**src/rtl/transfer_pkg.sv**
```systemverilog
// Shared types and constants for the byte-serial transfer unit.
package transfer_pkg;

    typedef enum logic [1:0] {
        IDLE,
        WAIT_DATA,
        XFER,
        FINISH
    } state_t;

    localparam logic MODE_LOAD  = 1'b0;
    localparam logic MODE_STORE = 1'b1;
    localparam logic CS_ACTIVE  = 1'b0;

    // Width of a byte-index counter; a one-byte word still needs one bit.
    function automatic int idx_width(input int bytes);
        return (bytes > 1) ? $clog2(bytes) : 1;
    endfunction

endpackage

```
**src/rtl/byte_lane_shifter.sv**
```systemverilog
// Byte lane datapath: inserts read bytes into a word for loads, selects
// the current byte of a held word for stores, and tracks the byte index.
module byte_lane_shifter
    import transfer_pkg::*;
#(
    parameter int DATA_W = 16
) (
    input  logic              clk,
    input  logic              rst,
    input  logic              clear,
    input  logic              load_word,
    input  logic [DATA_W-1:0] store_word,
    input  logic              advance,
    input  logic              insert,
    input  logic [7:0]        byte_in,
    output logic [DATA_W-1:0] assembled,
    output logic [7:0]        byte_out,
    output logic              last
);

    localparam int BYTES = DATA_W / 8;
    localparam int IDX_W = idx_width(BYTES);

    logic [DATA_W-1:0] word_q;
    logic [IDX_W-1:0]  idx_q;

    // Current word with the incoming byte dropped into the active lane,
    // and the active lane of the held word for writing out.
    always_comb begin
        // NOTE: every combinational output is given a default before the
        // lane loop so no path through the block can infer a latch.
        assembled = word_q;
        byte_out  = '0;
        for (int k = 0; k < BYTES; k++) begin
            if (idx_q == IDX_W'(k)) begin
                assembled[8*k +: 8] = byte_in;
                byte_out            = word_q[8*k +: 8];
            end
        end
    end

    assign last = (idx_q == IDX_W'(BYTES - 1));

    // Word register and byte index; the index wraps at the end of each word.
    always_ff @(posedge clk) begin
        // NOTE: all state updates are non-blocking so every read in this
        // block sees the value from before the clock edge.
        if (rst) begin
            // NOTE: the word register is data, but it is reset anyway so
            // the byte driven toward memory is defined straight out of reset.
            word_q <= '0;
            idx_q  <= '0;
        end else if (load_word) begin
            word_q <= store_word;
            idx_q  <= '0;
        end else begin
            if (clear) begin
                idx_q <= '0;
            end else if (advance) begin
                idx_q <= last ? '0 : idx_q + 1'b1;
            end
            if (advance && insert) begin
                word_q <= assembled;
            end
        end
    end

endmodule

```
**src/rtl/byte_serial_transfer_unit.sv**
```systemverilog
// Burst engine moving DATA_W-bit words between a byte-wide memory and the
// datapath, one byte per cycle, little-endian, with auto-incrementing address.
module byte_serial_transfer_unit
    import transfer_pkg::*;
#(
    parameter int DATA_W = 16,
    parameter int ADDR_W = 16,
    parameter int CNT_W  = 8
) (
    input  logic              Clock,
    input  logic              Reset,
    input  logic              Start,
    input  logic              Mode,
    input  logic [ADDR_W-1:0] BaseAddr,
    input  logic [CNT_W-1:0]  WordCount,
    input  logic [DATA_W-1:0] StoreData,
    input  logic              StoreValid,
    output logic              StoreReady,
    output logic [DATA_W-1:0] LoadData,
    output logic              LoadValid,
    output logic              Busy,
    output logic              Done,
    output logic [ADDR_W-1:0] Mem_Address,
    output logic              Mem_CS,
    output logic              Mem_WR,
    output logic [7:0]        Mem_DataOut,
    input  logic [7:0]        Mem_DataIn
);

    state_t            state_q, state_d;
    logic [ADDR_W-1:0] addr_q;
    logic [CNT_W-1:0]  cnt_q;
    logic              mode_q;
    logic [DATA_W-1:0] load_data_q;
    logic              load_valid_q;

    logic              start_take;
    logic              store_take;
    logic              in_xfer;
    logic              last_word;
    logic              last;
    logic [DATA_W-1:0] assembled;
    logic [7:0]        byte_out;

    assign start_take = (state_q == IDLE) && Start;
    assign store_take = (state_q == WAIT_DATA) && StoreValid;
    assign in_xfer    = (state_q == XFER);
    assign last_word  = (cnt_q == CNT_W'(1));

    byte_lane_shifter #(
        .DATA_W(DATA_W)
    ) u_lanes (
        .clk       (Clock),
        .rst       (Reset),
        .clear     (start_take),
        .load_word (store_take),
        .store_word(StoreData),
        .advance   (in_xfer),
        .insert    (mode_q == MODE_LOAD),
        .byte_in   (Mem_DataIn),
        .assembled (assembled),
        .byte_out  (byte_out),
        .last      (last)
    );

    // State register.
    always_ff @(posedge Clock) begin
        if (Reset) begin
            state_q <= IDLE;
        end else begin
            state_q <= state_d;
        end
    end

    // Next state plus the Done/StoreReady strobes. FINISH waits out the
    // final LoadValid cycle so Done always trails the last loaded word.
    always_comb begin
        state_d    = state_q;
        Done       = 1'b0;
        StoreReady = 1'b0;
        case (state_q)
            IDLE: begin
                if (Start) begin
                    if (WordCount == '0) begin
                        state_d = FINISH;
                    end else if (Mode == MODE_STORE) begin
                        state_d = WAIT_DATA;
                    end else begin
                        state_d = XFER;
                    end
                end
            end
            WAIT_DATA: begin
                StoreReady = 1'b1;
                if (StoreValid) begin
                    state_d = XFER;
                end
            end
            XFER: begin
                if (last) begin
                    if (last_word) begin
                        state_d = FINISH;
                    end else if (mode_q == MODE_STORE) begin
                        state_d = WAIT_DATA;
                    end
                end
            end
            FINISH: begin
                if (!load_valid_q) begin
                    Done    = 1'b1;
                    state_d = IDLE;
                end
            end
            default: state_d = IDLE;
        endcase
    end

    // Burst context: address, remaining words, mode, and the load result.
    always_ff @(posedge Clock) begin
        if (Reset) begin
            addr_q       <= '0;
            cnt_q        <= '0;
            mode_q       <= MODE_LOAD;
            load_data_q  <= '0;
            load_valid_q <= 1'b0;
        end else begin
            load_valid_q <= 1'b0;
            if (start_take) begin
                addr_q <= BaseAddr;
                cnt_q  <= WordCount;
                mode_q <= Mode;
            end else if (in_xfer) begin
                addr_q <= addr_q + 1'b1;
                if (last) begin
                    cnt_q <= cnt_q - 1'b1;
                    if (mode_q == MODE_LOAD) begin
                        load_data_q  <= assembled;
                        load_valid_q <= 1'b1;
                    end
                end
            end
        end
    end

    assign Busy        = (state_q != IDLE);
    assign Mem_Address = addr_q;
    assign Mem_CS      = in_xfer ? CS_ACTIVE : ~CS_ACTIVE;
    assign Mem_WR      = in_xfer && (mode_q == MODE_STORE);
    assign Mem_DataOut = Mem_WR ? byte_out : 8'h00;
    assign LoadData    = load_data_q;
    assign LoadValid   = load_valid_q;

endmodule

```
**config.mk**
```make
export PLATFORM = ihp-sg13g2
export DESIGN_NAME = byte_serial_transfer_unit
export DESIGN_NICKNAME = d
export VERILOG_FILES = /design/src/rtl/transfer_pkg.sv /design/src/rtl/byte_lane_shifter.sv /design/src/rtl/byte_serial_transfer_unit.sv
export SDC_FILE = /design/constraint.sdc
export NUM_CORES = 1
export LEC_CHECK = 0
export ABC_AREA = 1
export BUFFER_PORTS_ARGS = -buffer_cell sg13g2_buf_2
export CORE_AREA = 18 18 155 171
export CTS_CLUSTER_DIAMETER = 100
export DETAILED_ROUTE_END_ITERATION = 7
export DIE_AREA = 0 0 173 189
export GPL_ROUTABILITY_DRIVEN = 0
export MAX_ROUTING_LAYER = Metal4
export PLACE_DENSITY = 0.54
export SETUP_SLACK_MARGIN = 0.02
export SYNTH_ARGS = -nofsm -noshare
export SYNTH_HDL_FRONTEND = slang
export SYNTH_SLANG_ARGS = --single-unit
```
**constraint.sdc**
```tcl
create_clock -name Clock -period 2.2 [get_ports Clock]
set_input_delay 0.11 -clock Clock [delete_from_list [all_inputs] [get_ports Clock]]
set_output_delay 0.11 -clock Clock [all_outputs]
set_load 0.02 [all_outputs]
```
==> results of run 1 <==
## worst paths after layout
check | endpoint | slack (ns) | depth (start not counted)
hold reg to reg | LoadData[11] | 0.30 | 2
setup reg to reg | Mem_Address[13] | 0.61 | 11
hold / removal | mode_q | 0.01 | 2
setup / recovery | Mem_DataOut[0] | 0.58 | 8
## state kept, by name, summed over array words and instances, names as in the netlist
register and flops:
LoadData 16, u_lanes.last 1, LoadValid 1, mode_q 1
u_lanes.word_q 16, state_q 2, Mem_Address 16, cnt_q 8
## through the flow
step           hold WS (ns)  power [uW]  area [um^2]  cells  utilization, %
2_1_floorplan        0.2245        2731         6675    508               -
3_3_place_gp         0.2853        3110         7666    621           37.19
3_5_place_dp         0.2897        3120         7666    621           37.19
4_1_cts            0.003852        4656         8481    644           41.14
5_1_grt            0.005553        4879         8497    645           41.22
6_report            0.01416        4625         8497    645           41.22
## worst max-delay path, delay by kind of cell (launching register included)
| kind | cells | cell delay [ns] |
|---|---|---|
| AND/OR/NAND/NOR | 3 | 0.38 |
| buffers and inverters | 5 | 0.63 |
| flip-flops | 1 | 0.21 |
## final cells by class
class	instances	area, um^2
timing repair buffer	140	1230
tie	61	442.7
clock buffer	17	749.3
fill	1352	12110
multi-input combinational	301	2729
inverter	62	341.1
clock inverter	3	16.33
sequential	61	2988
## kinds of logic (layout without fill, tap and decap cells)
logic type / after synthesis / count (layout) / synth area share [%]
flip-flops: 61 / 61 / 47.89
other: 1 / 61 / 0.1163
AO/OA/AOI/OAI: 141 / 141 / 21.95
AND/OR/NAND/NOR: 160 / 160 / 21.78
buffers and inverters: 85 / 222 / 8.258
## per-layer routing
metal | share of wire (%) | wire, um
Metal5 | 0 | 0
Metal4 | 2.5 | 397
Metal3 | 46 | 7142
Metal2 | 52 | 8114
## cells in the final DEF, fill, tap and decap left out
cell,count
nand3_1,31
nor2_1,38
tiehi,61
and3_1,1
nand2_1,42
dfrbpq_1,61
nand2_2,2
nand4_1,2
o21ai_1,56
a21oi_1,67
a221oi_1,15
inv_1,63
nor4_1,5
dlygate4sd3_1,4
buf_16,16
a21o_1,2
nor2_2,2
nor3_2,3
inv_2,2
nor2b_1,8
a22oi_1,1
nand2b_1,9
buf_1,38
nor3_1,13
buf_8,1
nand3b_1,2
buf_2,98
and2_1,2
## power by group through the flow
stage | logic (uW) | registers, uW | clock network (uW)
2_1_floorplan | 658 | 2070 | 0
3_3_place_gp | 1050 | 2060 | 0
3_5_place_dp | 1060 | 2060 | 0
4_1_cts | 1070 | 2050 | 1540
5_1_grt | 1210 | 2080 | 1590
6_report | 1060 | 2050 | 1510
## what timing repair did
| action | 4_1_cts | 5_1_grt |
|---|---|---|
| hold endpoints to repair | 3 | 1 |
| hold buffers | 3 | 1 |
| setup endpoints to repair | 0 | 0 |
==> metrics.txt, run 1 <==
status=finished with violations; failing checks=max-fanout violations; Reg clk slew, reported paths=0.03 ns; largest net degree at the start of global routing=17; Final HPWL DP=12,880 um; # setup viols final=0; post-synthesis sequential area ratio=47.89%; # Post-CTS Setup Buffers=0; Logic pwr share=23.0%; crit path time final=1.620 ns; startpoint class of the critical path=flip-flop; share of power burned in registers=44.3%; Clk network pwr share=32.7%; switching share of power=27.25%; most frequent cells after synthesis=a21oi_1, dfrbpq_1, inv_1; kind of critical path=reg2out; number of global-route vias before repair=3,751; share of post-route cells with drive strength above 1=19.22%; CP Max Fanout=8; # diodes=0; vias per inst=5.540; worst setup margin=0.5801 ns; first-pass GRT wire length=24,420 um; Pins Over Slew Limit=0; required time of the critical path=2.09 ns; hold crit path type=in2reg; Critical Path Start=state_q[1]; vias=3,573; Metal2 Track Usage GR=16.58%; GRT Total Usage=9.225%; Most Frequent Cell on Critical Path=inv_1; yosys warns=1; Clock H-tree levels=4; Metal3 Use GR=10.64%; synth unique cells=25; P_int=3364 uW; crit share post-route=73.63%; Cell Area, Synth=0.006240 mm^2; Most used DFF post-synth=dfrbpq_1; Worst-Skew Late Latency=0.30 ns; TritonRoute pass-1 iters=4; area share of the largest cell type after synthesis=47.89%; min-delay src=Reset; TritonCTS clock tree=done; DR iter-0 viols=209; Max-cap violations=0; critical path arrival=1.51 ns; nets=697; Initial Util=30.27%; Die W=173 um; Power Density=544.3 mW/mm^2; fmax=0.6173 GHz; Sw Pwr=1260 uW; Setup Skew=0.01347 ns; max_slew headroom=86.54%; Synth-to-Final Area Change=36.17%; antenna viol nets, final=0; Critical-path top delay cell=dfrbpq_1; initial antenna violation count=0; Remaining DRCs=0; drt total wl=15,650 um; gr ovfl total=0; RSZ-0062 raised after global routing=false; clk sinks=61; setup tns final=0 ns; critical path, cell by cell=inv_1 > nor2_2 > inv_1 > buf_1 > nor2_1 > inv_1 > nor2_1 > buf_2; RR Startpoint=Mem_Address[1]; post-synth top area cell=dfrbpq_1; number of buffers created by CTS=17; Setup WS pre-CTS=0.6368 ns; most numerous cell in the Yosys netlist=a21oi_1; Post-Syn Area per Cell=13.93 um^2; LEAKAGE=0.7918 uW; max incr delay on CP=0.21 ns; max-fanout violation count=1; Max IR drop VDD=0.008641 V; Slew @ Worst Pin=0.3374 ns; row count=40; Final Hold Fails=0; core outline area=0.02061 mm^2; Metal4 GRT Util=0%; I/O pins=99; die area=0.03270 mm^2; PostCTS Resize Cnt=0; DR WL/cell=24.27 um; Worst Setup End Kind=output pin; height of the die=189 um; Port Buffer Count=98; Longest Clk Path Bufs=2; dominant cells by area after synthesis=dfrbpq_1, a21oi_1, o21ai_1, inv_1, nand2_1; #FFs+latches synth=61; CTS root buf=buf_8; busiest metal layer after global routing=Metal2; tapcell count=0; Cells after Synth=448
No activity file was read; power rests on OpenSTA's default activity.
==> run 2: changes to the inputs <==
ABC_AREA = 0   (was 1)
CORE_AREA = 18 18 151 168   (was 18 18 155 171)
DIE_AREA = 0 0 169 186   (was 0 0 173 189)
clock period = 1.54 ns   (was 2.2 ns; I/O delays follow)
==> run 2 against run 1 <==
  * The run still ends with max-fanout violations unresolved
  * Hold slack improved by 0.0011 ns
  * Critical path depth fell by 1
  * Clock-buffer cell count stayed put
  * Die area fell by 3.9%
  * Final area up 0.81%
  * Total power grew 37%
  * Routed wire length decreased by 6.1%
  * Clock power is 42% higher
  * Clock skew decreased by 0.0098 ns
==> metrics.txt, run 2 <==
startpoint class of the critical path=flip-flop; Final HPWL DP=11,850 um (-8.0%); DP Area=0.007332 mm^2 (-4.4%); Die W=169 um (-2.3%); clk sinks=61 (unchanged); antenna viol nets, final=0 (unchanged); Reg clk slew, reported paths=0.03 ns (about the same); share of power burned in registers=44.5% (+0.2 points); post-synth top area cell=dfrbpq_1; Port Buffer Count=98 (unchanged); synth unique cells=27 (+8.0%); RSZ-0062 raised after global routing=false; number of global-route vias before repair=3,455 (-7.9%); Logic pwr share=21.7% (-1.3 points); DR iter-0 viols=123 (-41%); Most used DFF post-synth=dfrbpq_1; most frequent cells in the layout=buf_2, a21oi_1, tiehi; Synth-to-Final Area Change=44.55%; Power Density=738.3 mW/mm^2 (+36%); Cells after Synth=380 (-15%); vias=3,154 (-12%); # diodes=0 (unchanged); I/O pins=99 (unchanged); TritonCTS clock tree=done; status=finished with violations; Clock H-tree levels=4 (unchanged); failing checks=max-fanout violations; dominant cells by area after synthesis=dfrbpq_1, a21oi_1, nand2_1, nor2_1, o21ai_1; Max IR drop VDD=0.008805 V (+1.9%); height of the die=186 um (-1.6%); DR WL Metal3=6711 um (-6.0%); nets=652 (-6.5%); Worst Setup End Kind=output pin; commonest non-fill, non-tap cell in the layout=buf_2; max_slew headroom=85.16% (-1.4 points); largest net degree at the start of global routing=17 (unchanged); total power=6324 uW (+37%); tapcell count=0 (unchanged); required time of the critical path=1.46 ns (-0.63 ns); first-pass GRT wire length=22,480 um (-8.0%); crit path time final=1.368 ns; row count=39 (-2.5%); Clk network pwr share=33.8% (+1.1 points); gr ovfl total=0 (unchanged); post-synthesis sequential area ratio=50.43% (+2.5 points); CP Max Fanout=8 (unchanged); most frequent cells after synthesis=a21oi_1, dfrbpq_1, nand2_1; share of post-route cells with drive strength above 1=21.33% (+2.1 points); Remaining DRCs=0 (unchanged); hold crit path type=in2reg; LEAKAGE=0.7349 uW (-7.2%); die area=0.03143 mm^2 (-3.9%); final core utilization=43.86% (+2.6 points); Longest Clk Path Bufs=2 (unchanged); yosys warns=1 (unchanged); most numerous cell in the Yosys netlist=a21oi_1; kind of critical path=reg2out; vias per inst=5.257 (-5.1%); crit share post-route=88.82%; #FFs+latches synth=61 (unchanged); Cell Area, Synth=0.005926 mm^2 (-5.0%); Pins Over Slew Limit=0 (unchanged); fmax=0.7311 GHz; TritonRoute pass-1 iters=4 (unchanged); number of buffers created by CTS=17 (unchanged); drt total wl=14,690 um (-6.1%); critical path arrival=1.29 ns (-0.22 ns); max-fanout violation count=1 (unchanged); WHS=0.01524 ns (+0.001081 ns); CTS root buf=buf_8; GRT Total Usage=9.020% (-0.20 points); Slew @ Worst Pin=0.3720 ns (+0.03459 ns); setup tns final=0 ns (unchanged); # setup viols final=0 (unchanged); final instance area=0.008566 mm^2 (+0.81%); Final Hold Fails=0 (unchanged); Initial Util=30.34% (+0.069 points); DR WL Metal4=223 um (-44%); # Post-CTS Setup Buffers=0 (unchanged); P_int=4760 uW (+41%); DR WL/cell=24.49 um (+0.90%); Sw Pwr=1563 uW (+24%); Max-cap violations=0 (unchanged); core outline area=0.01953 mm^2 (-5.2%); Post-Syn Area per Cell=15.59 um^2 (+12%); Setup Skew=0.003695 ns (-0.009772 ns); area share of the largest cell type after synthesis=50.43% (+2.5 points); Worst-Skew Late Latency=0.29 ns (about the same); switching share of power=24.72% (-2.5 points); initial antenna violation count=0 (unchanged); Metal2 WL=7759 um (-4.4%)
==> run 2: repair_timing <==
| action | 4_1_cts | 5_1_grt |
|---|---|---|
| hold endpoints to repair | 26 | 1 |
| resized for setup | 2 | 3 |
| setup endpoints to repair | 8 | 8 |
| hold buffers | 27 | 1 |
==> run 2: final cells by class <==
class / count / area [um^2]
fill: 1215 / 10960
sequential: 61 / 2990
multi-input combinational: 286 / 2685
timing repair buffer: 163 / 1633
clock buffer: 17 / 749.3
tie: 61 / 442.7
inverter: 9 / 48.99
clock inverter: 3 / 16.33
==> run 2: cells by family (layout without fill, tap and decap cells) <==
kind of cell	count (synthesis)	count (layout)	share of synthesized area, %
other cells	1	61	0.1225
mux	3	3	0.9186
flops	61	61	50.43
compound gates	104	104	16.62
buf+inv	32	192	4.195
simple gates	161	161	23.30
xor+xnor	18	18	4.409
==> run 2: power groups by stage <==
stage / registers (uW) / clock network, uW / logic [uW]
after CTS: 2820 / 2180 / 1380
after global placement: 2830 / 0 / 1310
after global routing: 2850 / 2250 / 1530
after floorplan: 2840 / 0 / 838
final: 2820 / 2140 / 1370
after detailed placement: 2830 / 0 / 1330
==> run 2: worst max-delay path: stages, from the launching register on <==
cell and delay (ns):
dfrbpq_2 0.22, buf_2 0.10, nor2b_2 0.13, buf_2 0.13
nand2_1 0.08, buf_2 0.14, nor2_1 0.09, buf_2 0.12
==> run 2: final timing paths <==
check                                         from                 end  slack [ns]  cells past startpoint
worst min register to register  u_lanes.word_q[11]  u_lanes.word_q[11]        0.30                      2
worst max register to register          state_q[0]     Mem_Address[10]        0.25                      7
worst min-delay path                  BaseAddr[10]     Mem_Address[10]        0.02                      3
worst max-delay path                    state_q[1]      Mem_DataOut[7]        0.17                      7
==> run 2: per-layer routing <==
metal	part of all wire (%)	up-vias	track usage, %
Metal1	-	1732	-
Metal5	0	-	-
Metal4	1.5	0	0.08863
Metal3	46	33	10.60
Metal2	53	1389	15.85
==> run 2: stage by stage <==
step | instances | setup WS (ns)
3_5_place_dp | 552 | 0.2272
5_1_grt | 600 | 0.05227
4_1_cts | 599 | 0.04521
3_3_place_gp | 552 | 0.2588
6_report | 600 | 0.1722
2_1_floorplan | 440 | 0.1969
==> run 3: changes to the inputs <==
clock period = 1.55 ns   (was 1.54 ns; I/O delays follow)
==> run 3 against run 2 <==
  * Die area did not move
  * Final cell count fell by 0.50%
  * Clock power barely moved
  * Clock-buffer cell count did not move
  * Utilization fell by 0.34 points
  * Register-to-register slack got worse by 0.04 ns
  * Largest power group unchanged
  * Combinational power barely moved
  * The flow still finishes with violations (max-fanout violations)
  * Clock skew rose by 0.0015 ns
  * Sequential power barely moved
  * Non-clock buffer count fell by 3
  * First-iteration DRC count fell by 11%
  * Global-route usage rose by 0.28 points
  * Largest cell class unchanged
==> metrics.txt, run 3 (synthesis gave the netlist of run 2 again) <==
Worst-Skew Late Latency=0.29 ns (about the same); most frequent cells in the layout=buf_2, a21oi_1, dfrbpq_1, tiehi, nand2_1; vias=3,185 (+0.98%); crit share post-route=90.22%; Logic pwr share=21.4% (-0.3 points); vias per inst=5.335 (+1.5%); Synth-to-Final Area Change=43.42%; total power=6287 uW (-0.59%); gr ovfl total=0 (unchanged); startpoint class of the critical path=flip-flop; Reg2Reg Setup Slack=0.21 ns (-0.04 ns); FF-to-FF End=Mem_Address[10]; area occupied by multi-input gates=0.002685 mm^2 (unchanged); first-pass GRT wire length=23,110 um (+2.8%); TritonCTS clock tree=done; switching share of power=24.98% (+0.26 points); number of global-route vias before repair=3,443 (-0.35%); Power Density=739.8 mW/mm^2 (+0.20%); fmax=0.7151 GHz; min-delay src=BaseAddr[6]; final core utilization=43.52% (-0.34 points); GRT Total Usage=9.304% (+0.28 points); Port Buffer Count=98 (unchanged); Setup Skew=0.005205 ns (+0.001510 ns); share of power burned in registers=44.6% (about the same); CTS root buf=buf_8; Longest Clk Path Bufs=2 (unchanged); row count=39 (unchanged); Sw Pwr=1571 uW (+0.46%); DP Area=0.007332 mm^2 (unchanged); crit path time final=1.398 ns; largest net degree at the start of global routing=17 (unchanged); Worst Reg-to-Reg Cells=6 (-1); die area=0.03143 mm^2 (unchanged); hold crit path type=in2reg; LEAKAGE=0.7382 uW (+0.45%); RSZ-0062 raised after global routing=false; DR WL Metal3=6846 um (+2.0%); DR iter-0 viols=110 (-11%); P_int=4716 uW (-0.93%); Reg clk slew, reported paths=0.03 ns (about the same); kind of critical path=reg2out; Clk network pwr share=34.0% (+0.2 points); tapcell count=0 (unchanged); Hold Path Stages=3 (unchanged); share of post-route cells with drive strength above 1=20.60% (-0.73 points); Max IR drop VDD=0.006361 V (-28%); TritonRoute pass-1 iters=4 (unchanged); I/O pins=99 (unchanged); register area=0.002988 mm^2 (about the same); max-fanout violation count=1 (unchanged); Worst Setup End Kind=output pin; clk sinks=61 (unchanged); Pins Over Slew Limit=0 (unchanged); # diodes=0 (unchanged); final instance area=0.008499 mm^2 (-0.78%); Slew @ Worst Pin=0.3622 ns (-0.009787 ns); DR WL Metal4=370 um (+66%); drt total wl=14,950 um (+1.8%); # setup viols final=0 (unchanged); max_slew headroom=85.55% (+0.39 points); height of the die=186 um (unchanged); RR Startpoint=state_q[0]; initial antenna violation count=0 (unchanged); CP Max Fanout=8 (unchanged); Final HPWL DP=12,030 um (+1.5%); nets=649 (-0.46%); failing checks=max-fanout violations; DR WL/cell=25.04 um (+2.3%); Remaining DRCs=0 (unchanged); required time of the critical path=1.47 ns (about the same); core outline area=0.01953 mm^2 (unchanged); Initial Util=30.34% (unchanged); setup tns final=0 ns (unchanged); Metal2 WL=7735 um (-0.31%); Final Hold Fails=0 (unchanged); Clock H-tree levels=4 (unchanged); commonest non-fill, non-tap cell in the layout=buf_2; worst hold path endpoint=Mem_Address[6]; Max-cap violations=0 (unchanged); antenna viol nets, final=0 (unchanged); Layout fillers=1,216 (+0.082%); Critical Path Start=u_lanes.last; status=finished with violations; Die W=169 um (unchanged); number of buffers created by CTS=17 (unchanged); critical path arrival=1.32 ns (+0.03 ns)
## run 3: changes by cell type in the layout (fill, tap and decap cells not counted), sizes merged
cell / change
dlygate4sd3: -4
buf: +1
## run 3: power by group through the flow
stage                     Combinational, uW  Sequential, uW  Clock (uW)
final                                  1340            2800        2140
after floorplan                         832            2820           0
after global routing                   1510            2840        2260
after global placement                 1300            2820           0
after detailed placement               1300            2820           0
after CTS                              1350            2810        2180
## run 3: per-layer routing
metal | vias up | share of wire [%] | global-route usage, %
Metal5 | - | 0 | -
Metal4 | 0 | 2.5 | 0.3102
Metal3 | 39 | 46 | 10.77
Metal2 | 1412 | 52 | 16.35
Metal1 | 1734 | - | -
## run 3: repair_timing
item | 4_1_cts | 5_1_grt
hold buffers | 24 | 0
endpoints found under the hold margin | 24 | 0
endpoints found under the setup margin | 7 | 8
setup buffers | 0 | 0
gates resized for setup | 1 | 3
## run 3: worst max-delay path by stage
stage                      end  cells after the start
2_1_floorplan  Mem_Address[15]                      5
3_3_place_gp      LoadData[15]                      6
3_5_place_dp      LoadData[15]                      6
4_1_cts         Mem_DataOut[1]                      7
5_1_grt         Mem_DataOut[1]                      7
6_report        Mem_DataOut[3]                      7
## run 3: area by class of cell
type	instances	area share (%)
Clock buffer	17	8.817
Multi-Input combinational cell	286	31.60
Clock inverter	3	0.1921
Sequential cell	61	35.16
Inverter	9	0.5764
Timing Repair Buffer	160	18.45
Tie cell	61	5.209
## run 3: critical path, stage by stage, from the launching register on
cell and delay, ns:
dfrbpq_1 0.18, buf_1 0.16, buf_1 0.18, buf_1 0.16, and2_1 0.12, a21oi_1 0.04, nor2_1 0.07, buf_2 0.11
## run 3: stage by stage
stage                     setup WS (ns)  cells  hold slack, ns
after floorplan                  0.2069    440          0.1833
after global placement           0.2073    553          0.2734
after detailed placement         0.2050    553          0.2723
after CTS                       0.03530    597        0.002627
after global routing            0.02702    597        0.002755
final                            0.1516    597        0.008254
